Note: the PDK is modified. The flow below ran on ASAP7 with modified .lib files, in which the cells' delays, pin capacitances and power were randomly rescaled. The results are therefore not those of the original ASAP7. The other PDK files (.lef, .gds, wire RC) are unchanged.

`config.mk`:
```
export PLATFORM = asap7
export DESIGN_NAME = pc_ras_unit
export DESIGN_NICKNAME = d
export VERILOG_FILES = /design/src/rtl/pc_pkg.sv /design/src/rtl/pc_ras_stack.sv /design/src/rtl/pc_ras_unit.sv
export SDC_FILE = /design/constraint.sdc
export NUM_CORES = 1
export LEC_CHECK = 0
export BC_NLDM_LIB_FILES = /design/modified/asap7sc7p5t_AO_RVT_FF_nldm_211120.lib /design/modified/asap7sc7p5t_INVBUF_RVT_FF_nldm_220122.lib /design/modified/asap7sc7p5t_OA_RVT_FF_nldm_211120.lib /design/modified/asap7sc7p5t_SIMPLE_RVT_FF_nldm_211120.lib /design/modified/asap7sc7p5t_SEQ_RVT_FF_nldm_220123.lib
export BUFFER_PORTS_ARGS = -buffer_cell BUFx2_ASAP7_75t_R
export CORE_ASPECT_RATIO = 1.2
export CORE_UTILIZATION = 62
export CORNER = BC
export CTS_BUF_LIST = BUFx8_ASAP7_75t_R
export DETAILED_ROUTE_END_ITERATION = 10
export GPL_TIMING_DRIVEN = 0
export PLACE_DENSITY_LB_ADDON = 0.15
export SYNTH_ARGS = -nofsm -noshare
export SYNTH_HDL_FRONTEND = slang
export SYNTH_SLANG_ARGS = --single-unit
```
`constraint.sdc`:
```
# times in ps, capacitances in fF
create_clock -name CLK -period 260 [get_ports CLK]
set_clock_uncertainty 15 [all_clocks]
set_input_delay 39 -clock CLK [delete_from_list [all_inputs] [get_ports CLK]]
set_output_delay 39 -clock CLK [all_outputs]
set_load 1 [all_outputs]
```
`src/rtl/pc_pkg.sv`:
```
// pc_pkg: shared definitions for the PC / return-address-stack unit.
// Provides the default PC width and the 2-bit PC update mode type.
package pc_pkg;

    localparam int PC_W = 16;

    typedef enum logic [1:0] {
        PC_SEQ  = 2'b00,
        PC_LOAD = 2'b01,
        PC_CALL = 2'b10,
        PC_RET  = 2'b11
    } pc_mode_e;

endpackage

```
`src/rtl/pc_ras_stack.sv`:
```
// pc_ras_stack: circular LIFO of return addresses.
// Ports: CLK, RST (async, active-high), push, pop, din -> top (0 when
// empty), count, full, empty. Push while full overwrites the oldest entry.
module pc_ras_stack #(
    parameter int WIDTH = 16,
    parameter int DEPTH = 8
) (
    input  logic                   CLK,
    input  logic                   RST,
    input  logic                   push,
    input  logic                   pop,
    input  logic [WIDTH-1:0]       din,
    output logic [WIDTH-1:0]       top,
    output logic [$clog2(DEPTH):0] count,
    output logic                   full,
    output logic                   empty
);

    localparam int PW = $clog2(DEPTH);
    localparam logic [PW:0] CNT_MAX = (PW+1)'(DEPTH);

    logic [WIDTH-1:0] mem [DEPTH];
    logic [PW-1:0]    ptr;
    logic [PW-1:0]    top_idx;

    // ptr is the next free slot; the top lives one below it.
    assign top_idx = ptr - PW'(1);

    always_ff @(posedge CLK or posedge RST) begin
        if (RST) begin
            ptr   <= '0;
            count <= '0;
        end else if (push) begin
            ptr <= ptr + PW'(1);
            // Full push wraps onto the oldest entry; count saturates.
            if (!full) begin
                count <= count + (PW+1)'(1);
            end
        end else if (pop && !empty) begin
            ptr   <= ptr - PW'(1);
            count <= count - (PW+1)'(1);
        end
    end

    // Storage is deliberately not reset.
    always_ff @(posedge CLK) begin
        if (push) begin
            mem[ptr] <= din;
        end
    end

    assign full  = (count == CNT_MAX);
    assign empty = (count == '0);
    assign top   = empty ? '0 : mem[top_idx];

endmodule

```
`src/rtl/pc_ras_unit.sv`:
```
// pc_ras_unit: PC register with SEQ/LOAD/CALL/RET update and internal RAS.
// Ports: CLK, RST, input_PC_{PCWrite,mode,newPC,errClr} -> output_PC,
// output_PC_{retAddr,rasCount,rasFull,rasEmpty,ovf,unf}.
// Macro PC_RAS_TRAP_EN: stack faults jump to TRAP_VECTOR instead of
// overwriting (CALL) or falling back to newPC (RET).
module pc_ras_unit
    import pc_pkg::*;
#(
    parameter int               WIDTH        = PC_W,
    parameter int               RAS_DEPTH    = 8,
    parameter int               INC          = 2,
    parameter logic [WIDTH-1:0] RESET_VECTOR = '0,
    parameter logic [WIDTH-1:0] TRAP_VECTOR  = WIDTH'(16'h0010)
) (
    input  logic                       CLK,
    input  logic                       RST,
    input  logic                       input_PC_PCWrite,
    input  logic [1:0]                 input_PC_mode,
    input  logic [WIDTH-1:0]           input_PC_newPC,
    input  logic                       input_PC_errClr,
    output logic [WIDTH-1:0]           output_PC,
    output logic [WIDTH-1:0]           output_PC_retAddr,
    output logic [$clog2(RAS_DEPTH):0] output_PC_rasCount,
    output logic                       output_PC_rasFull,
    output logic                       output_PC_rasEmpty,
    output logic                       output_PC_ovf,
    output logic                       output_PC_unf
);

    pc_mode_e         mode;
    logic [WIDTH-1:0] pc_q;
    logic [WIDTH-1:0] pc_d;
    logic [WIDTH-1:0] link;
    logic [WIDTH-1:0] ret_addr;
    logic             push;
    logic             pop;
    logic             full;
    logic             empty;
    logic             ovf_hit;
    logic             unf_hit;
    logic             ovf_q;
    logic             unf_q;

    assign mode = pc_mode_e'(input_PC_mode);
    assign link = pc_q + WIDTH'(INC);

`ifndef PC_RAS_TRAP_EN
    logic unused_trap;
    assign unused_trap = ^TRAP_VECTOR;
`endif

    always_comb begin
        pc_d    = pc_q;
        push    = 1'b0;
        pop     = 1'b0;
        ovf_hit = 1'b0;
        unf_hit = 1'b0;
        if (input_PC_PCWrite) begin
            unique case (mode)
                PC_SEQ: begin
                    pc_d = link;
                end
                PC_LOAD: begin
                    pc_d = input_PC_newPC;
                end
                PC_CALL: begin
                    ovf_hit = full;
`ifdef PC_RAS_TRAP_EN
                    if (full) begin
                        pc_d = TRAP_VECTOR;
                    end else begin
                        push = 1'b1;
                        pc_d = input_PC_newPC;
                    end
`else
                    push = 1'b1;
                    pc_d = input_PC_newPC;
`endif
                end
                PC_RET: begin
                    unf_hit = empty;
                    if (empty) begin
`ifdef PC_RAS_TRAP_EN
                        pc_d = TRAP_VECTOR;
`else
                        pc_d = input_PC_newPC;
`endif
                    end else begin
                        pop  = 1'b1;
                        pc_d = ret_addr;
                    end
                end
                default: begin
                    pc_d = pc_q;
                end
            endcase
        end
    end

    always_ff @(posedge CLK or posedge RST) begin
        if (RST) begin
            pc_q  <= RESET_VECTOR;
            ovf_q <= 1'b0;
            unf_q <= 1'b0;
        end else begin
            pc_q <= pc_d;
            // A fault in the clearing cycle keeps the flag set.
            if (ovf_hit) begin
                ovf_q <= 1'b1;
            end else if (input_PC_errClr) begin
                ovf_q <= 1'b0;
            end
            if (unf_hit) begin
                unf_q <= 1'b1;
            end else if (input_PC_errClr) begin
                unf_q <= 1'b0;
            end
        end
    end

    pc_ras_stack #(
        .WIDTH(WIDTH),
        .DEPTH(RAS_DEPTH)
    ) u_stack (
        .CLK  (CLK),
        .RST  (RST),
        .push (push),
        .pop  (pop),
        .din  (link),
        .top  (ret_addr),
        .count(output_PC_rasCount),
        .full (full),
        .empty(empty)
    );

    assign output_PC          = pc_q;
    assign output_PC_retAddr  = ret_addr;
    assign output_PC_rasFull  = full;
    assign output_PC_rasEmpty = empty;
    assign output_PC_ovf      = ovf_q;
    assign output_PC_unf      = unf_q;

endmodule

```
`asap7_excerpts/config.mk`:
```
# Excerpt of asap7/config.mk
# A value set with ?= is a default, which the design's own settings replace.
export DONT_USE_CELLS          = *x1p*_ASAP7* *xp*_ASAP7*
export DONT_USE_CELLS          += SDF* ICG*
export IO_PLACER_H             ?= M4
export IO_PLACER_V             ?= M5
export MIN_ROUTING_LAYER       ?= M2
export MIN_CLK_ROUTING_LAYER   ?= M4
export MAX_ROUTING_LAYER       ?= M7
```
`asap7_excerpts/tech.lef`:
```
# Excerpt of asap7/lef/asap7_tech_1x_201209.lef
LAYER M2
  TYPE ROUTING ;
  DIRECTION HORIZONTAL ;
  WIDTH 0.018 ;
  PITCH 0.045 0.036 ;
END M2
LAYER M3
  TYPE ROUTING ;
  DIRECTION VERTICAL ;
  PITCH 0.036 ;
  WIDTH 0.018 ;
END M3
LAYER M4
  TYPE ROUTING ;
  DIRECTION HORIZONTAL ;
  PITCH 0.048 ;
  WIDTH 0.024 ;
END M4
LAYER M5
  TYPE ROUTING ;
  DIRECTION VERTICAL ;
  PITCH 0.048 ;
  WIDTH 0.024 ;
END M5
LAYER M6
  TYPE ROUTING ;
  DIRECTION HORIZONTAL ;
  PITCH 0.064 ;
  WIDTH 0.032 ;
END M6
LAYER M7
  TYPE ROUTING ;
  DIRECTION VERTICAL ;
  PITCH 0.064 ;
  WIDTH 0.032 ;
  TYPE ROUTING ;
  DIRECTION VERTICAL ;
END M7
# Excerpt of asap7/lef/asap7sc7p5t_28_R_1x_220121a.lef
SITE asap7sc7p5t
  CLASS CORE ;
  SIZE 0.054 BY 0.270 ;
END asap7sc7p5t
```
`asap7_excerpts/setRC.tcl`:
```
# Excerpt of asap7/setRC.tcl
# Resistance in kohm and capacitance in fF, per um of wire. Final timing uses extracted values instead.
set_layer_rc -layer M2 -resistance 4.62311E-02 -capacitance 1.84542E-01
set_layer_rc -layer M3 -resistance 3.63251E-02 -capacitance 1.53955E-01
set_layer_rc -layer M4 -resistance 2.03083E-02 -capacitance 1.89434E-01
set_layer_rc -layer M5 -resistance 1.93005E-02 -capacitance 1.71593E-01
set_layer_rc -layer M6 -resistance 1.18619E-02 -capacitance 1.76146E-01
set_layer_rc -layer M7 -resistance 1.25311E-02 -capacitance 1.47030E-01
set_wire_rc -signal -resistance 3.23151E-02 -capacitance 1.73323E-01
set_wire_rc -clock -resistance 5.13971E-02 -capacitance 1.44549E-01
```
`asap7_excerpts/modified/cells.lib`:
```
/* modified .lib: these are not the original PDK's values */
/* Excerpt of the modified library that the flow read. Cells: for some kinds of gate, the type with
   the most total area after synthesis of run 1. It also covers part of the worst setup path after
   synthesis of run 1. Some of that path's arcs have their delay table, with only the index points
   near the path's slews and loads. Where several tables fit an arc's edges, the slowest sets its
   delay; tables that set no delay on this path are left out. The other tables are samples, cut to
   their first index points. All files have the units and conditions of the first. Other cells,
   attributes and tables are omitted. */
/* /design/modified/asap7sc7p5t_AO_RVT_FF_nldm_211120.lib (modified) */
library (asap7sc7p5t_AO_RVT_FF_nldm_211120) {
  delay_model : table_lookup;
  capacitive_load_unit (1,ff);
  leakage_power_unit : "1pW";
  time_unit : "1ps";
  voltage_unit : "1V";
  nom_voltage : 0.77;
  lu_table_template (delay_template_7x7_x1) {
    variable_1 : input_net_transition;
    variable_2 : total_output_net_capacitance;
  }
  cell (AO21x1_ASAP7_75t_R) {
    area : 0.08748;
    leakage_power () {
      value : 118.922;
    }
    pin (Y) {
      direction : output;
      function : "(A1 * A2) + (B)";
    }
    pin (A1) {
      direction : input;
      capacitance : 0.657208;
    }
    pin (A2) {
      direction : input;
      capacitance : 0.672223;
    }
    pin (B) {
      direction : input;
      capacitance : 0.672531;
    }
  }
  cell (AO222x2_ASAP7_75t_R) {
    area : 0.17496;
    pin (Y) {
      direction : output;
      function : "(A1 * A2) + (B1 * B2) + (C1 * C2)";
      timing () {
        related_pin : "C1";
        timing_sense : positive_unate;
        timing_type : combinational;
        when : "(A1 * !A2 * B1 * !B2 * C2)";
        cell_fall (delay_template_7x7_x1) {
          index_1 ("10, 20");
          index_2 ("1.44, 2.88, 5.76");
          values ( \
            "25.8076, 28.5321, 32.9325", \
            "28.0713, 30.8026, 35.1536" \
          );
        }
      }
    }
    pin (A1) {
      direction : input;
      capacitance : 0.64873;
    }
    pin (A2) {
      direction : input;
      capacitance : 0.612548;
    }
    pin (B1) {
      direction : input;
      capacitance : 0.644663;
    }
    pin (B2) {
      direction : input;
      capacitance : 0.595467;
    }
    pin (C1) {
      direction : input;
      capacitance : 0.691505;
    }
    pin (C2) {
      direction : input;
      capacitance : 0.645914;
    }
  }
}
/* /design/modified/asap7sc7p5t_INVBUF_RVT_FF_nldm_220122.lib (modified) */
library (asap7sc7p5t_INVBUF_RVT_FF_nldm_211120) {
  lu_table_template (delay_template_7x7_x1) {
    variable_1 : input_net_transition;
    variable_2 : total_output_net_capacitance;
  }
  cell (BUFx2_ASAP7_75t_R) {
    area : 0.0729;
    leakage_power () {
      value : 161.78;
    }
    pin (Y) {
      direction : output;
      function : "A";
    }
    pin (A) {
      direction : input;
      capacitance : 0.473174;
    }
  }
  cell (BUFx3_ASAP7_75t_R) {
    area : 0.08748;
    pin (Y) {
      direction : output;
      function : "A";
      timing () {
        related_pin : "A";
        timing_sense : positive_unate;
        timing_type : combinational;
        cell_rise (delay_template_7x7_x1) {
          index_1 ("10, 20");
          index_2 ("5.76, 11.52");
          values ( \
            "17.841, 23.2012", \
            "20.5983, 25.9151" \
          );
        }
      }
    }
    pin (A) {
      direction : input;
      capacitance : 0.568681;
    }
  }
  cell (INVx1_ASAP7_75t_R) {
    area : 0.04374;
    leakage_power () {
      value : 43.3795;
    }
    pin (Y) {
      direction : output;
      function : "!A";
      timing () {
        related_pin : "A";
        timing_sense : negative_unate;
        timing_type : combinational;
        cell_rise (delay_template_7x7_x1) {
          index_1 ("5, 10");
          index_2 ("0.72, 1.44");
          values ( \
            "6.69248, 9.2372", \
            "8.59699, 11.4041" \
          );
        }
      }
    }
    pin (A) {
      direction : input;
      capacitance : 0.546973;
    }
  }
}
/* /design/modified/asap7sc7p5t_OA_RVT_FF_nldm_211120.lib (modified) */
library (asap7sc7p5t_OA_RVT_FF_nldm_211120) {
  lu_table_template (delay_template_7x7_x1) {
    variable_1 : input_net_transition;
    variable_2 : total_output_net_capacitance;
  }
  power_lut_template (power_template_7x7_x1) {
    variable_1 : input_transition_time;
    variable_2 : total_output_net_capacitance;
  }
  cell (OA21x2_ASAP7_75t_R) {
    area : 0.10206;
    leakage_power () {
      value : 149.175;
    }
    pin (Y) {
      direction : output;
      function : "(A1 * B) + (A2 * B)";
      internal_power () {
        related_pin : "B";
        when : "(!A1 * A2)";
        rise_power (power_template_7x7_x1) {
          index_1 ("5, 10");
          index_2 ("1.44, 2.88");
          values ( \
            "0.17688, 0.185066", \
            "0.172074, 0.179716" \
          );
        }
      }
    }
    pin (A1) {
      direction : input;
      capacitance : 0.587439;
    }
    pin (A2) {
      direction : input;
      capacitance : 0.616065;
    }
    pin (B) {
      direction : input;
      capacitance : 0.604505;
    }
  }
  cell (OAI21x1_ASAP7_75t_R) {
    area : 0.11664;
    pin (Y) {
      direction : output;
      function : "(!A1 * !A2) + (!B)";
      timing () {
        related_pin : "B";
        timing_sense : negative_unate;
        timing_type : combinational;
        when : "(!A1 * A2)";
        cell_fall (delay_template_7x7_x1) {
          index_1 ("5, 10, 20");
          index_2 ("0.72, 1.44");
          values ( \
            "8.33954, 10.3323", \
            "10.1193, 12.1774", \
            "12.5709, 15.2606" \
          );
        }
      }
    }
    pin (A1) {
      direction : input;
      capacitance : 1.17725;
    }
    pin (A2) {
      direction : input;
      capacitance : 1.02497;
    }
    pin (B) {
      direction : input;
      capacitance : 1.30995;
    }
  }
}
/* /design/modified/asap7sc7p5t_SIMPLE_RVT_FF_nldm_211120.lib (modified) */
library (asap7sc7p5t_SIMPLE_RVT_FF_nldm_250407) {
  lu_table_template (delay_template_7x7) {
    variable_1 : input_net_transition;
    variable_2 : total_output_net_capacitance;
  }
  power_lut_template (power_template_7x7) {
    variable_1 : input_transition_time;
    variable_2 : total_output_net_capacitance;
  }
  cell (AND2x2_ASAP7_75t_R) {
    area : 0.08748;
    cell_leakage_power : 150.793;
    leakage_power () {
      value : 150.793;
    }
    pin (Y) {
      direction : output;
      function : "(A * B)";
      timing () {
        related_pin : "A";
        timing_sense : positive_unate;
        timing_type : combinational;
        cell_rise (delay_template_7x7) {
          index_1 ("5, 10, 20");
          index_2 ("1.44, 2.88, 5.76");
          values ( \
            "16.5656, 19.4021, 24.2951", \
            "17.6713, 20.5051, 25.3917", \
            "19.6446, 22.4934, 27.3945" \
          );
        }
      }
    }
    pin (A) {
      direction : input;
      capacitance : 0.644701;
    }
    pin (B) {
      direction : input;
      capacitance : 0.657793;
    }
  }
  cell (FAx1_ASAP7_75t_R) {
    area : 0.20412;
    cell_leakage_power : 203.602;
    leakage_power () {
      value : 203.602;
    }
    pin (CON) {
      direction : output;
      function : "(!A * !B) + (!A * !CI) + (!B * !CI)";
      timing () {
        related_pin : "A";
        timing_sense : negative_unate;
        timing_type : combinational;
        cell_rise (delay_template_7x7) {
          index_1 ("5, 10, 20");
          index_2 ("0.72, 1.44, 2.88");
          values ( \
            "10.8155, 13.726, 19.4831", \
            "11.8583, 14.7786, 20.5528", \
            "13.7659, 16.6861, 22.4748" \
          );
        }
      }
    }
    pin (SN) {
      direction : output;
      function : "(A * B * !CI) + (A * !B * CI) + (!A * B * CI) + (!A * !B * !CI)";
    }
    pin (A) {
      direction : input;
      capacitance : 2.14544;
    }
    pin (B) {
      direction : input;
      capacitance : 2.35408;
    }
    pin (CI) {
      direction : input;
      capacitance : 1.73385;
    }
  }
  cell (NAND2x1_ASAP7_75t_R) {
    area : 0.08748;
    cell_leakage_power : 134.362;
    leakage_power () {
      value : 134.362;
    }
    pin (Y) {
      direction : output;
      function : "(!A) + (!B)";
      timing () {
        related_pin : "A";
        timing_sense : negative_unate;
        timing_type : combinational;
        cell_rise (delay_template_7x7) {
          index_1 ("5, 10");
          index_2 ("0.72, 1.44, 2.88");
          values ( \
            "8.37534, 10.5378, 14.7412", \
            "10.1455, 12.3209, 16.5529" \
          );
        }
      }
      internal_power () {
        related_pin : "B";
        rise_power (power_template_7x7) {
          index_1 ("5, 10");
          index_2 ("0.72, 1.44");
          values ( \
            "0.222733, 0.243519", \
            "0.203146, 0.22118" \
          );
        }
      }
    }
    pin (A) {
      direction : input;
      capacitance : 1.02503;
    }
    pin (B) {
      direction : input;
      capacitance : 1.02652;
    }
  }
  cell (NOR2x1_ASAP7_75t_R) {
    area : 0.08748;
    cell_leakage_power : 79.3601;
    leakage_power () {
      value : 79.3601;
    }
    pin (Y) {
      direction : output;
      function : "(!A * !B)";
      timing () {
        related_pin : "A";
        timing_sense : negative_unate;
        timing_type : combinational;
        cell_rise (delay_template_7x7) {
          index_1 ("5, 10");
          index_2 ("0.72, 1.44, 2.88");
          values ( \
            "7.34494, 9.38989, 13.3896", \
            "8.66425, 10.7745, 14.7941" \
          );
        }
      }
    }
    pin (A) {
      direction : input;
      capacitance : 1.02407;
    }
    pin (B) {
      direction : input;
      capacitance : 1.03794;
    }
  }
  cell (OR2x2_ASAP7_75t_R) {
    area : 0.08748;
    pin (Y) {
      direction : output;
      function : "(A) + (B)";
      timing () {
        related_pin : "A";
        timing_sense : positive_unate;
        timing_type : combinational;
        cell_rise (delay_template_7x7) {
          index_1 ("10, 20");
          index_2 ("1.44, 2.88");
          values ( \
            "14.4184, 16.5562", \
            "17.0952, 19.2329" \
          );
        }
      }
    }
    pin (A) {
      direction : input;
      capacitance : 0.57986;
    }
    pin (B) {
      direction : input;
      capacitance : 0.577762;
    }
  }
  cell (OR3x1_ASAP7_75t_R) {
    area : 0.08748;
    cell_leakage_power : 104.114;
    leakage_power () {
      value : 104.114;
    }
    pin (Y) {
      direction : output;
      function : "(A) + (B) + (C)";
    }
    pin (A) {
      direction : input;
      capacitance : 0.660232;
    }
    pin (B) {
      direction : input;
      capacitance : 0.619319;
    }
    pin (C) {
      direction : input;
      capacitance : 0.652731;
    }
  }
  cell (TIEHIx1_ASAP7_75t_R) {
    area : 0.04374;
    cell_leakage_power : 1.15889;
    leakage_power () {
      value : 1.15889;
    }
    pin (H) {
      direction : output;
      function : "1";
    }
  }
  cell (XNOR2x2_ASAP7_75t_R) {
    area : 0.16038;
    cell_leakage_power : 246.984;
    leakage_power () {
      value : 246.984;
    }
    pin (Y) {
      direction : output;
      function : "(A * B) + (!A * !B)";
      timing () {
        related_pin : "A";
        timing_sense : non_unate;
        timing_type : combinational;
        cell_rise (delay_template_7x7) {
          index_1 ("5, 10");
          index_2 ("1.44, 2.88");
          values ( \
            "22.8088, 25.303", \
            "24.0798, 26.5799" \
          );
        }
      }
    }
    pin (A) {
      direction : input;
      capacitance : 0.81168;
    }
    pin (B) {
      direction : input;
      capacitance : 0.760755;
    }
  }
}
/* /design/modified/asap7sc7p5t_SEQ_RVT_FF_nldm_220123.lib (modified) */
library (asap7sc7p5t_SEQ_RVT_FF_nldm_220123) {
  lu_table_template (delay_template_7x7) {
    variable_1 : input_net_transition;
    variable_2 : total_output_net_capacitance;
  }
  power_lut_template (passive_power_template_7x1) {
    variable_1 : input_transition_time;
  }
  cell (DFFASRHQNx1_ASAP7_75t_R) {
    area : 0.37908;
    pin (QN) {
      direction : output;
      function : "IQN";
      timing () {
        related_pin : "CLK";
        timing_sense : non_unate;
        timing_type : rising_edge;
        cell_rise (delay_template_7x7) {
          index_1 ("5, 10, 20");
          index_2 ("0.72, 1.44");
          values ( \
            "34.3578, 37.6425", \
            "35.7669, 39.0609", \
            "38.2851, 41.5796" \
          );
        }
      }
    }
    pin (CLK) {
      direction : input;
      capacitance : 0.503152;
    }
    pin (D) {
      direction : input;
      capacitance : 0.623429;
    }
    pin (RESETN) {
      direction : input;
      capacitance : 0.802909;
    }
    pin (SETN) {
      direction : input;
      capacitance : 1.16446;
    }
    ff (IQN,IQNN) {
      clear : "!SETN";
      clocked_on : "CLK";
      next_state : "!D";
      preset : "!RESETN";
    }
  }
  cell (DFFHQNx1_ASAP7_75t_R) {
    area : 0.2916;
    leakage_power () {
      value : 313.452;
    }
    pin (QN) {
      direction : output;
      function : "IQN";
    }
    pin (CLK) {
      direction : input;
      capacitance : 0.52201;
      internal_power () {
        when : "(!D * !QN)";
        fall_power (passive_power_template_7x1) {
          index_1 ("5, 10, 20");
          values ( \
            "0.58395, 0.579237, 0.575042" \
          );
        }
      }
    }
    pin (D) {
      direction : input;
      capacitance : 0.62135;
    }
    ff (IQN,IQNN) {
      clocked_on : "CLK";
      next_state : "!D";
    }
  }
}
```
The following results are with the modified .lib, not the original.
## Use of the excerpt's cells after synthesis of run 1

Instances and area:

| cell | number | total area (µm²) |
|---|---|---|
| DFFHQNx1 | 128 | 37.325 |
| NAND2x1 | 110 | 9.623 |
| DFFASRHQNx1 | 25 | 9.477 |
| OA21x2 | 69 | 7.042 |
| AO21x1 | 77 | 6.736 |
| INVx1 | 97 | 4.243 |
| BUFx2 | 48 | 3.499 |
| AND2x2 | 38 | 3.324 |
| NOR2x1 | 32 | 2.799 |
| XNOR2x2 | 17 | 2.726 |
| OR3x1 | 29 | 2.537 |
| BUFx3 | 21 | 1.837 |
| OAI21x1 | 10 | 1.166 |
| AO222x2 | 6 | 1.050 |
| OR2x2 | 11 | 0.962 |
| FAx1 | 1 | 0.204 |
| TIEHIx1 | 1 | 0.044 |
| types not in the excerpt (23) | 154 | 19.085 |
| total | 874 | 113.680 |

## Slew, load and delay along the worst setup path after synthesis of run 1

No wires, ideal clock.

- Path type: register to output
- Launch clock arrival: 0.0 ps

Arc by arc:

| cell | arc | edge in and out | input transition (ps) | fanout | load capacitance (fF) | arc delay (ps) |
|---|---|---|---|---|---|---|
| DFFASRHQNx1 | CLK -> QN | rise -> rise | 0.0 | 1 | 1.09 | 34.6 |
| BUFx6f | A -> Y | rise -> rise | 14.9 | 5 | 5.37 | 15.6 |
| BUFx6f | A -> Y | rise -> rise | 9.0 | 10 | 9.34 | 16.1 |
| BUFx3 | A -> Y | rise -> rise | 12.8 | 10 | 7.84 | 20.6 |
| OR2x2 | A -> Y | rise -> rise | 19.0 | 1 | 1.31 | 16.6 |
| OAI21x1 | B -> Y | rise -> fall | 7.1 | 1 | 0.69 | 9.0 |
| AO222x2 | C1 -> Y | fall -> fall | 12.7 | 2 | 1.12 | 25.8 |
| OR2x2 | B -> Y | fall -> fall | 9.2 | 1 | 0.41 | 14.3 |
| OA211x2 | B -> Y | fall -> fall | 5.1 | 1 | 1.00 | 32.1 |

- Arrival time: 184.8 ps
- Required time: 206.0 ps
- Path slack: 21.2 ps

The following results are with the modified .lib, not the original.
==> results of run 1 <==
-- routing by layer --
| layer | routed length [um] | GRT usage, % |
|---|---|---|
| M4 | 364 | 3.60 |
| M2 | 954 | 30.8 |
| M7 | 0 | 0 |
| M3 | 1390 | 29.5 |
| M6 | 0 | 0 |
| M5 | 80 | 3.76 |
-- repair_timing --
| item | 4_1_cts | 5_1_grt |
|---|---|---|
| setup buffers | 12 | 5 |
| cloned | 3 | 0 |
| hold buffers | 1 | 0 |
| pin swaps | 12 | 11 |
| gates resized for setup | 53 | 6 |
| hold endpoints to repair | 2 | 0 |
| setup endpoints to repair | 16 | 16 |
-- stage by stage --
stage               instances  cell area [um^2]  power [uW]  util, %
global placement         1066               122        4220     68.1
detailed placement       1066               122        4240     68.1
floorplan                 898               115        3740        -
finish                   1114               131        5070     72.8
CTS                      1109               130        5000     72.4
global route             1114               131        5210     72.8
-- worst max path at each step --
stage	from	end	slack, ps	depth (start not counted)
6_report	u_stack.ptr[1]$_DFFE_PP0P_	output_PC_retAddr[14]	-48	7
5_1_grt	u_stack.ptr[0]$_DFFE_PP0P_	output_PC_retAddr[14]	-53	8
4_1_cts	u_stack.ptr[0]$_DFFE_PP0P_	output_PC_retAddr[14]	-47	8
3_5_place_dp	u_stack.ptr[1]$_DFFE_PP0P_	output_PC_retAddr[14]	-12	6
3_3_place_gp	u_stack.ptr[1]$_DFFE_PP0P_	output_PC_retAddr[9]	-13	7
2_1_floorplan	u_stack.ptr[0]$_DFFE_PP0P_	output_PC_retAddr[7]	21	8
-- cells by family after synthesis --
group / count (synthesis) / share of synthesized area [%]
DFF: 153 / 41.2
AOI/OAI and AO/OA: 267 / 25.8
adders and majority gates: 1 / 0.180
buffers and inverters: 179 / 10.0
and+or+nand+nor: 254 / 20.1
other: 1 / 0.0385
xor gates and xnor gates: 19 / 2.69
-- power breakdown --
group          leakage [uW]  switching [uW]  internal (uW)  total, uW
logic                0.0861            1370           1530       2900
registers            0.0454             256           1300       1550
clock network       0.00630             362            258        619
total                 0.138            1990           3080       5070
-- cell type report --
cell class              instances  area share [%]
plain buffers                  73            5.74
clock buffers                  17            2.28
clock inverters                15            1.42
inverters                     101            3.53
multi-input cells             541            42.6
flip-flops and latches        153            35.8
well taps                     108            2.41
tie cells                      25           0.837
repair buffers                 81            5.37
-- placed cells by master, fill, tap and decap left out, types with 10 or more instances in the layout --
cell type	synthesis	layout
INVx1	97	97
XNOR2x2	17	17
BUFx4f	2	10
OR2x2	11	11
DFFHQNx1	128	128
AO221x1	19	19
OA211x2	53	53
BUFx2	48	85
DFFASRHQNx1	25	25
AO21x1	77	77
NOR2x1	32	32
OR3x1	29	29
AND4x1	12	12
AND2x2	38	36
AO32x1	11	11
OAI21x1	10	10
AND3x1	11	11
NAND2x1	110	108
BUFx8	0	17
TIEHIx1	1	25
BUFx6f	5	13
BUFx3	21	39
OA21x2	69	69
-- sequential cells by signal, summed over array words and instances (netlist names) --
| signal | flops |
|---|---|
| u_stack.mem | 128 |
| output_PC | 16 |
| output_PC_unf | 1 |
| output_PC_ovf | 1 |
| u_stack.ptr | 3 |
| u_stack.count | 4 |
-- critical path, stage by stage, from the launching register on --
cell and delay, ps:
DFFASRHQNx1 39, BUFx6f 16, INVx3 13, BUFx4f 21, OA211x2 39, OR3x1 24
OA211x2 36, BUFx3 14
==> reports/qor.txt, run 1 <==
CTS clk-pin slew, worst paths -> 13 ps
Worst hold path depth -> 3
First-pass GRT wire length -> 4160 um
Die Y -> 16.8 um
Clk sink count -> 153
CTS tree -> built
Core ar. -> 180 um^2
HP Start -> input_PC_newPC[1]
Setup WS post-layout -> -48.3 ps
Async SR Flop Fraction -> 16.3%
Top cells by area, synth -> DFFHQNx1 (33%), NAND2x1 (8.5%), DFFASRHQNx1 (8.3%)
I/O Buffers -> 60
Crit Path Category -> reg -> out
HPWL after detailed placement -> 1970 um
Tcrit/Tclk final -> 119%
Footprint of the multi-input gates -> 55.7 um^2
N_diodes -> 0
Register-to-Register Path Depth -> 9
Data required time at the worst endpoint -> 206 ps
Area delta synth->final -> 14.9%
Synth Cell Area -> 114 um^2
Vias in the first global route -> 7683
Violated checks -> setup timing
Class of the worst hold path -> in -> reg
RSZ-0062 raised after global routing -> true
GPL Wtd Cong -> 0.589
Worst Path Max Fanout -> 10
IO Count -> 62
FF-to-FF setup slack -> 8 ps
Clock latency on the worst-skew pair -> 48 ps
Hold WS -> 3.80 ps
Die area -> 242 um^2
Sequential fraction of the synthesis area -> 41.2%
Detail Route Antenna Nets -> 0
Peak VDD IR -> 8480 uV
Top cells by count, synth -> DFFHQNx1 (128), NAND2x1 (110), INVx1 (97)
Clock Path Buffers -> 2
MaxCap Viol Count -> 0
Synth warn -> 1
Worst-Margin Slew -> 207 ps
Iteration-0 DRC count of the detailed router -> 225
Clk root buf -> BUFx8
Num rows -> 54
Share of cells above drive strength 1 -> 39.7%
Post-place setup slack -> -12.0 ps
Pwr Density -> 38800 mW/mm^2
Kind of end point of the critical path -> output pin
Synth Instances -> 874
Arrival time worst endpoint -> 254 ps
Die X -> 14.4 um
Vias per inst -> 7.73
Most common cell in the netlist -> DFFHQNx1
Global Route Usage Sum -> 13.9%
First-pass detailed-route iteration total -> 4
Residual DRC -> 0
Setup-failing EPs final -> 16
Setup TNS -> -673 ps
Pleak -> 0.138 uW
Largest net degree at the start of global routing -> 26
Final #Nets -> 1016
Status -> finished with violations
Fill cells -> 965
Vias -> 8613
Slew headroom -> 35.2%
Worst setup SP type -> flip-flop
Hold Fails Final Rpt -> 0
Seq cells post-synth -> 153
Clock period minus worst slack -> 308 ps
Max-slew violation count -> 0
Synth unique cells -> 40
Reg area -> 46.8 um^2
Worst Hold Endpoint -> output_PC[1]$_DFFE_PP0P_
Reg2reg start -> u_stack.count[2]$_DFFE_PP0P_
Total gr overflow -> 0
Syn_area_per_cell -> 0.130 um^2
Post-synth top area share -> 32.8%
Wirelength, routed -> 2790 um
R2r endpoint -> output_PC[15]$_DFFE_PP0P_
Cell accounting for the most synthesized area -> DFFHQNx1
CTS H-tree depth -> 4
Average wire per standard cell -> 2.51 um
CTS Buf Count -> 17
Achievable frequency -> 3240 MHz
Starting Density -> 63.3%
Main synth FF type -> DFFHQNx1
No activity file was read; power rests on OpenSTA's default activity.
==> inputs of run 2 (changes only) <==
- CORE_MARGIN: default -> 2
The following results are with the modified .lib, not the original.
==> reports/qor.txt, run 2 (synthesis results as in run 1) <==
CTS Buf Count -> 17 (unchanged)
Slew headroom -> 34.7% (-0.52 points)
Reg2reg start -> u_stack.count[2]$_DFFE_PP0P_
Combinational power share -> 57.7% (+0.5 points)
Crit Path Category -> reg -> out
Max reg flops -> 128 (unchanged)
First-pass detailed-route iteration total -> 4 (unchanged)
Num rows -> 54 (unchanged)
Data required time at the worst endpoint -> 206 ps (about the same)
Violated checks -> setup timing
RSZ-0062 raised after global routing -> true
Vias -> 8590 (-0.27%)
Setup WS post-layout -> -47.8 ps (+0.453 ps)
MaxCap Viol Count -> 0 (unchanged)
WP buf/inv -> 5 (+1)
Crit. Startpoint -> u_stack.ptr[0]$_DFFE_PP0P_
Average wire per standard cell -> 2.52 um (+0.42%)
FF-to-FF setup slack -> 11 ps (+3 ps)
Total power -> 5030 uW (-0.78%)
Clk network pwr share -> 11.4% (-0.8 points)
Max-slew violation count -> 0 (unchanged)
Footprint of the multi-input gates -> 55.8 um^2 (+0.26%)
Peak VDD IR -> 8840 uV (+4.2%)
P_int -> 3060 uW (-0.67%)
Slowest stage delay, CP -> 38 ps (about the same)
Reg area -> 46.8 um^2 (unchanged)
Biggest register -> u_stack.mem
CTS H-tree depth -> 4 (unchanged)
N_diodes -> 0 (unchanged)
Core ar. -> 179 um^2 (-0.44%)
Switch share -> 39.1% (-0.072 points)
Die Y -> 18.8 um (+12%)
Die area -> 308 um^2 (+27%)
I/O Buffers -> 60 (unchanged)
CP top delay family -> buffers and inverters
Register-to-Register Path Depth -> 9 (unchanged)
CTS clk-pin slew, worst paths -> 14 ps (about the same)
Worst-Margin Slew -> 209 ps (+1.66 ps)
Share of cells above drive strength 1 -> 39.1% (-0.52 points)
CTS tree -> built
Class of the worst hold path -> in -> reg
Vias in the first global route -> 7429 (-3.3%)
Vias per inst -> 7.76 (+0.36%)
Die X -> 16.4 um (+14%)
R2r endpoint -> output_PC[15]$_DFFE_PP0P_
Worst Path Max Fanout -> 10 (unchanged)
Crit. path cell count -> 8 (+1)
Hold WS -> 4.13 ps (+0.330 ps)
Tcrit/Tclk final -> 118% (-0.17 points)
HPWL after detailed placement -> 2020 um (+2.2%)
Psw -> 1970 uW (-0.97%)
Detail Route Antenna Nets -> 0 (unchanged)
Largest net degree at the start of global routing -> 26 (unchanged)
Achievable frequency -> 3250 MHz (+0.15%)
Kind of end point of the critical path -> output pin
Status -> finished with violations
Pleak -> 0.137 uW (-0.42%)
Pwr Density -> 38800 mW/mm^2 (about the same)
Clock Path Buffers -> 2 (unchanged)
Wirelength, routed -> 2790 um (-0.21%)
Total gr overflow -> 0 (unchanged)
Final #Nets -> 1010 (-0.59%)
IO Count -> 62 (unchanged)
Commonest cells after routing, fill and taps aside -> DFFHQNx1 (128), NAND2x1 (106), INVx1 (100)
Clk sink count -> 153 (unchanged)
Residual DRC -> 0 (unchanged)
Setup-failing EPs final -> 16 (unchanged)
Clk root buf -> BUFx8
Worst hold path depth -> 3 (unchanged)
Critical path cell sequence -> BUFx6f, BUFx12f, BUFx4f, BUFx12f, OA211x2, AO21x1, OA211x2, BUFx3
Starting Density -> 63.6% (+0.28 points)
Clock period minus worst slack -> 308 ps (-0.453 ps)
Commonest non-fill, non-tap cell in the layout -> DFFHQNx1
GPL Wtd Cong -> 0.614 (+4.1%)
Worst setup SP type -> flip-flop
Hold Fails Final Rpt -> 0 (unchanged)
Slowest stage cell, crit path -> DFFASRHQNx1
Placed Cells -> 1066 (unchanged)
Setup crit end -> output_PC_retAddr[7]
Setup TNS -> -675 ps (-1.64 ps)
First-pass GRT wire length -> 4130 um (-0.70%)
Sequential share of power -> 30.9% (+0.3 points)
Clock latency on the worst-skew pair -> 48 ps (about the same)
Global Route Usage Sum -> 10.6% (-3.3 points)
Arrival time worst endpoint -> 254 ps (about the same)
Post-route insts no fill -> 1107 (-0.63%)
Area delta synth->final -> 14.0%
Iteration-0 DRC count of the detailed router -> 224 (-0.44%)
Fill cells -> 949 (-1.7%)
run 2: cell count changes in the layout (fill, tap and decap cells not counted), moves of 2 or more:
cell / change
NAND2x1: -2
INVx2: +3
NAND2x2: +2
BUFx4: +2
INVx5: -2
INVx4: -3
INVx1: +3
CKINVDCx5p33: -2
BUFx3: -7
BUFx6f: +5
BUFx4f: -6
run 2: cell type report:
type                       count  area share, %
multi-input combinational    541           43.1
clock buffer                  17           2.30
buffer                        71           5.75
tap                          108           2.43
timing repair buffer          77           5.15
tie                           25          0.844
inverter                     101           3.57
sequential                   153           36.1
clock inverter                14          0.765
run 2: per-layer routing:
layer	part of all wire, %	vias to the layer above	wire length, um	global-route usage, %
M2	35	4753	982	24.7
M6	0	0	0	0
M3	50	635	1390	21.7
M5	1.8	2	50	2.19
M1	-	3149	-	-
M7	0	-	0	0
M4	13	51	359	3.03
run 2: through the flow:
stage	utilization, %	setup WS (ps)	area [um^2]
2_1_floorplan	-	21.2	115
3_5_place_dp	68.4	-12.1	122
5_1_grt	72.5	-53.1	130
4_1_cts	72.0	-46.6	129
6_report	72.5	-47.8	130
3_3_place_gp	68.4	-13.7	122
run 2: power by group through the flow:
stage / Sequential (uW) / Combinational (uW) / Clock [uW]
3_3_place_gp: 1570 / 2670 / 0
5_1_grt: 1580 / 3010 / 595
3_5_place_dp: 1580 / 2670 / 0
2_1_floorplan: 1550 / 2190 / 0
4_1_cts: 1550 / 2840 / 570
6_report: 1560 / 2900 / 573
run 2: repair_timing:
action / in CTS / in global routing
gates cloned: 4 / 2
gates resized for setup: 54 / 12
setup buffers: 5 / 5
pin swaps: 10 / 14
endpoints found under the hold margin: 2 / 0
endpoints found under the setup margin: 16 / 16
hold buffers: 1 / 0
run 2: worst min path at each step:
stage / startpoint / endpoint
2_1_floorplan: u_stack.mem[1][0]$_DFFE_PP_ / u_stack.mem[1][0]$_DFFE_PP_
3_3_place_gp: u_stack.mem[1][0]$_DFFE_PP_ / u_stack.mem[1][0]$_DFFE_PP_
3_5_place_dp: u_stack.mem[1][0]$_DFFE_PP_ / u_stack.mem[1][0]$_DFFE_PP_
4_1_cts: input_PC_newPC[6] / output_PC[6]$_DFFE_PP0P_
5_1_grt: input_PC_newPC[6] / output_PC[6]$_DFFE_PP0P_
6_report: input_PC_newPC[5] / output_PC[5]$_DFFE_PP0P_
run 2: worst register-to-register path, stage by stage, from the launching register on:
cell and delay, ps:
DFFASRHQNx1 38, BUFx6f 16, AND3x4 27, NAND2x2 17
INVx6 17, NOR2x2 15, NOR2x2 16, BUFx3 25
AO32x1 24, OA31x2 26
==> inputs of run 3 (changes only) <==
--- a/constraint.sdc
+++ b/constraint.sdc
@@ -5,2 +5,2 @@
 set_output_delay 39 -clock CLK [all_outputs]
-set_load 1 [all_outputs]
+set_load 10 [all_outputs]
The following results are with the modified .lib, not the original.
==> reports/qor.txt, run 3 (synthesis results as in run 1) <==
Status -> finished with violations
Violated checks -> setup timing
IO Count -> 62 (unchanged)
M2 Wirelength -> 967 um (-1.5%)
MaxCap Viol Count -> 0 (unchanged)
Die Y -> 18.8 um (unchanged)
Iteration-0 DRC count of the detailed router -> 233 (+4.0%)
Starting Density -> 63.6% (unchanged)
Reg2reg start -> u_stack.ptr[0]$_DFFE_PP0P_
Setup crit end -> output_PC_retAddr[13]
Vias per inst -> 7.73 (-0.41%)
First-pass GRT wire length -> 4230 um (+2.3%)
Slew headroom -> 35.7% (+0.92 points)
Clk sink count -> 153 (unchanged)
Area delta synth->final -> 16.3%
Fill cells -> 926 (-2.4%)
P_int -> 3250 uW (+6.0%)
Detail Route Antenna Nets -> 0 (unchanged)
HPWL after detailed placement -> 2020 um (unchanged)
Crit. Startpoint -> u_stack.ptr[1]$_DFFE_PP0P_
Fin util -> 74.0% (+1.5 points)
Average wire per standard cell -> 2.53 um (+0.43%)
Arrival time worst endpoint -> 259 ps (+5 ps)
Commonest cells after routing, fill and taps aside -> DFFHQNx1 (128), NAND2x1 (107), INVx1 (100)
Residual DRC -> 0 (unchanged)
Max reg flops -> 128 (unchanged)
Slowest stage cell, crit path -> DFFASRHQNx1
Post-place setup slack -> -24.3 ps (-12.2 ps)
Wirelength, routed -> 2840 um (+2.0%)
Setup TNS -> -752 ps (-76.8 ps)
Worst setup SP type -> flip-flop
Pwr Density -> 44600 mW/mm^2 (+15%)
Setup-failing EPs final -> 16 (unchanged)
Slowest stage delay, CP -> 39 ps (about the same)
Core ar. -> 179 um^2 (unchanged)
Register-to-Register Path Depth -> 10 (+1)
Psw -> 2640 uW (+34%)
Achievable frequency -> 3190 MHz (-1.7%)
Class of the worst hold path -> in -> reg
Biggest register -> u_stack.mem
Kind of end point of the critical path -> output pin
FF-to-FF setup slack -> 8 ps (-4 ps)
Die X -> 16.4 um (unchanged)
Num rows -> 54 (unchanged)
Vias -> 8686 (+1.1%)
Crit Path Category -> reg -> out
Share of cells above drive strength 1 -> 40.1% (+0.92 points)
Sequential share of power -> 26.4% (-4.5 points)
Worst-Margin Slew -> 206 ps (-2.96 ps)
N_diodes -> 0 (unchanged)
Hold WS -> 3.81 ps (-0.315 ps)
Total gr overflow -> 0 (unchanged)
Worst Path Max Fanout -> 10 (unchanged)
CTS tree -> built
Max-slew violation count -> 0 (unchanged)
Hold Fails Final Rpt -> 0 (unchanged)
Clock period minus worst slack -> 313 ps (+5.26 ps)
CTS clk-pin slew, worst paths -> 13 ps (about the same)
Top cell by count, worst path -> BUFx6f
Pleak -> 0.142 uW (+3.1%)
Data required time at the worst endpoint -> 206 ps (about the same)
Peak VDD IR -> 14200 uV (+60%)
Tcrit/Tclk final -> 120% (+2.0 points)
Clock latency on the worst-skew pair -> 47 ps (about the same)
I/O Buffers -> 60 (unchanged)
First-pass detailed-route iteration total -> 4 (unchanged)
Largest net degree at the start of global routing -> 26 (unchanged)
Final #Nets -> 1027 (+1.7%)
Setup WS post-layout -> -53.1 ps (-5.26 ps)
CTS Buf Count -> 17 (unchanged)
CTS H-tree depth -> 4 (unchanged)
R2r endpoint -> u_stack.mem[3][14]$_DFFE_PP_
Die area -> 308 um^2 (unchanged)
Clock Path Buffers -> 2 (unchanged)
M3 WL -> 1410 um (+1.2%)
Vias in the first global route -> 7540 (+1.5%)
DR WL M4 -> 387 um (+7.8%)
Clk root buf -> BUFx8
Clk network pwr share -> 9.7% (-1.7 points)
RSZ-0062 raised after global routing -> true
Combinational power share -> 63.9% (+6.2 points)
Switch share -> 44.9% (+5.7 points)
Commonest non-fill, non-tap cell in the layout -> DFFHQNx1
Critical path cell sequence -> BUFx6f, BUFx6f, NAND2x2, XNOR2x2, BUFx6f, OR3x1, OA211x2, BUFx6f
GPL Wtd Cong -> 0.614 (unchanged)
Global Route Usage Sum -> 10.9% (+0.26 points)
==> run 3: changes by cell type in the layout (fill, tap and decap cells not counted), sizes merged <==
cell | previous run | this run
INV | 115 | 116
BUF | 165 | 181
==> run 3: power groups by stage <==
stage	clock network (uW)	logic [uW]	registers, uW
2_1_floorplan	0	2810	1550
3_3_place_gp	0	3290	1570
3_5_place_dp	0	3300	1580
4_1_cts	570	3680	1550
5_1_grt	596	3870	1580
6_report	573	3760	1560
==> run 3: worst min path at each step <==
stage                           startpoint  depth (start not counted)                           to  slack [ps]
2_1_floorplan  u_stack.mem[1][0]$_DFFE_PP_                          1  u_stack.mem[1][0]$_DFFE_PP_          18
3_3_place_gp   u_stack.mem[1][0]$_DFFE_PP_                          1  u_stack.mem[1][0]$_DFFE_PP_          19
3_5_place_dp   u_stack.mem[1][0]$_DFFE_PP_                          1  u_stack.mem[1][0]$_DFFE_PP_          20
4_1_cts                  input_PC_newPC[6]                          3     output_PC[6]$_DFFE_PP0P_           2
5_1_grt                  input_PC_newPC[6]                          3     output_PC[6]$_DFFE_PP0P_           2
6_report                 input_PC_newPC[6]                          3     output_PC[6]$_DFFE_PP0P_           4
==> run 3: critical path: cells and delay by family, from the launching register on <==
kind                   cells  cell delay, ps
flip-flops                 1              39
AND/OR/NAND/NOR            2              34
buffers and inverters      4              65
AO/OA/AOI/OAI              1              37
XOR/XNOR                   1              31
==> run 3: layout make-up <==
type | count | area [um^2] | share of cell area, %
inverters | 101 | 4.64 | 3.51
clock inverters | 14 | 0.991 | 0.750
plain buffers | 70 | 7.67 | 5.80
tie cells | 25 | 1.09 | 0.827
flip-flops and latches | 153 | 46.8 | 35.4
well taps | 108 | 3.15 | 2.38
clock buffers | 17 | 2.97 | 2.25
repair buffers | 94 | 9.04 | 6.84
repair inverters | 1 | 0.0875 | 0.0662
multi-input cells | 541 | 55.7 | 42.2
==> run 3: per-stage QoR <==
step | total power [uW] | area [um^2] | instances
finish | 5890 | 132 | 1124
global route | 6040 | 132 | 1124
CTS | 5810 | 131 | 1117
detailed placement | 4870 | 122 | 1066
global placement | 4860 | 122 | 1066
floorplan | 4360 | 115 | 898
==> run 3: routing by layer <==
layer	vias to the layer above	share of wire (%)	GRT usage, %
M7	-	0	0
M6	0	0.11	0
M5	7	2.5	2.23
M4	63	14	3.27
M3	661	50	22.3
M2	4772	34	25.0
M1	3183	-	-
==> run 3: timing repair <==
action	CTS	global route
gates resized for setup	101	14
hold buffers	1	0
gates cloned	7	1
setup endpoints to repair	16	17
hold endpoints to repair	2	0
pin swaps	16	14
setup buffers	19	7
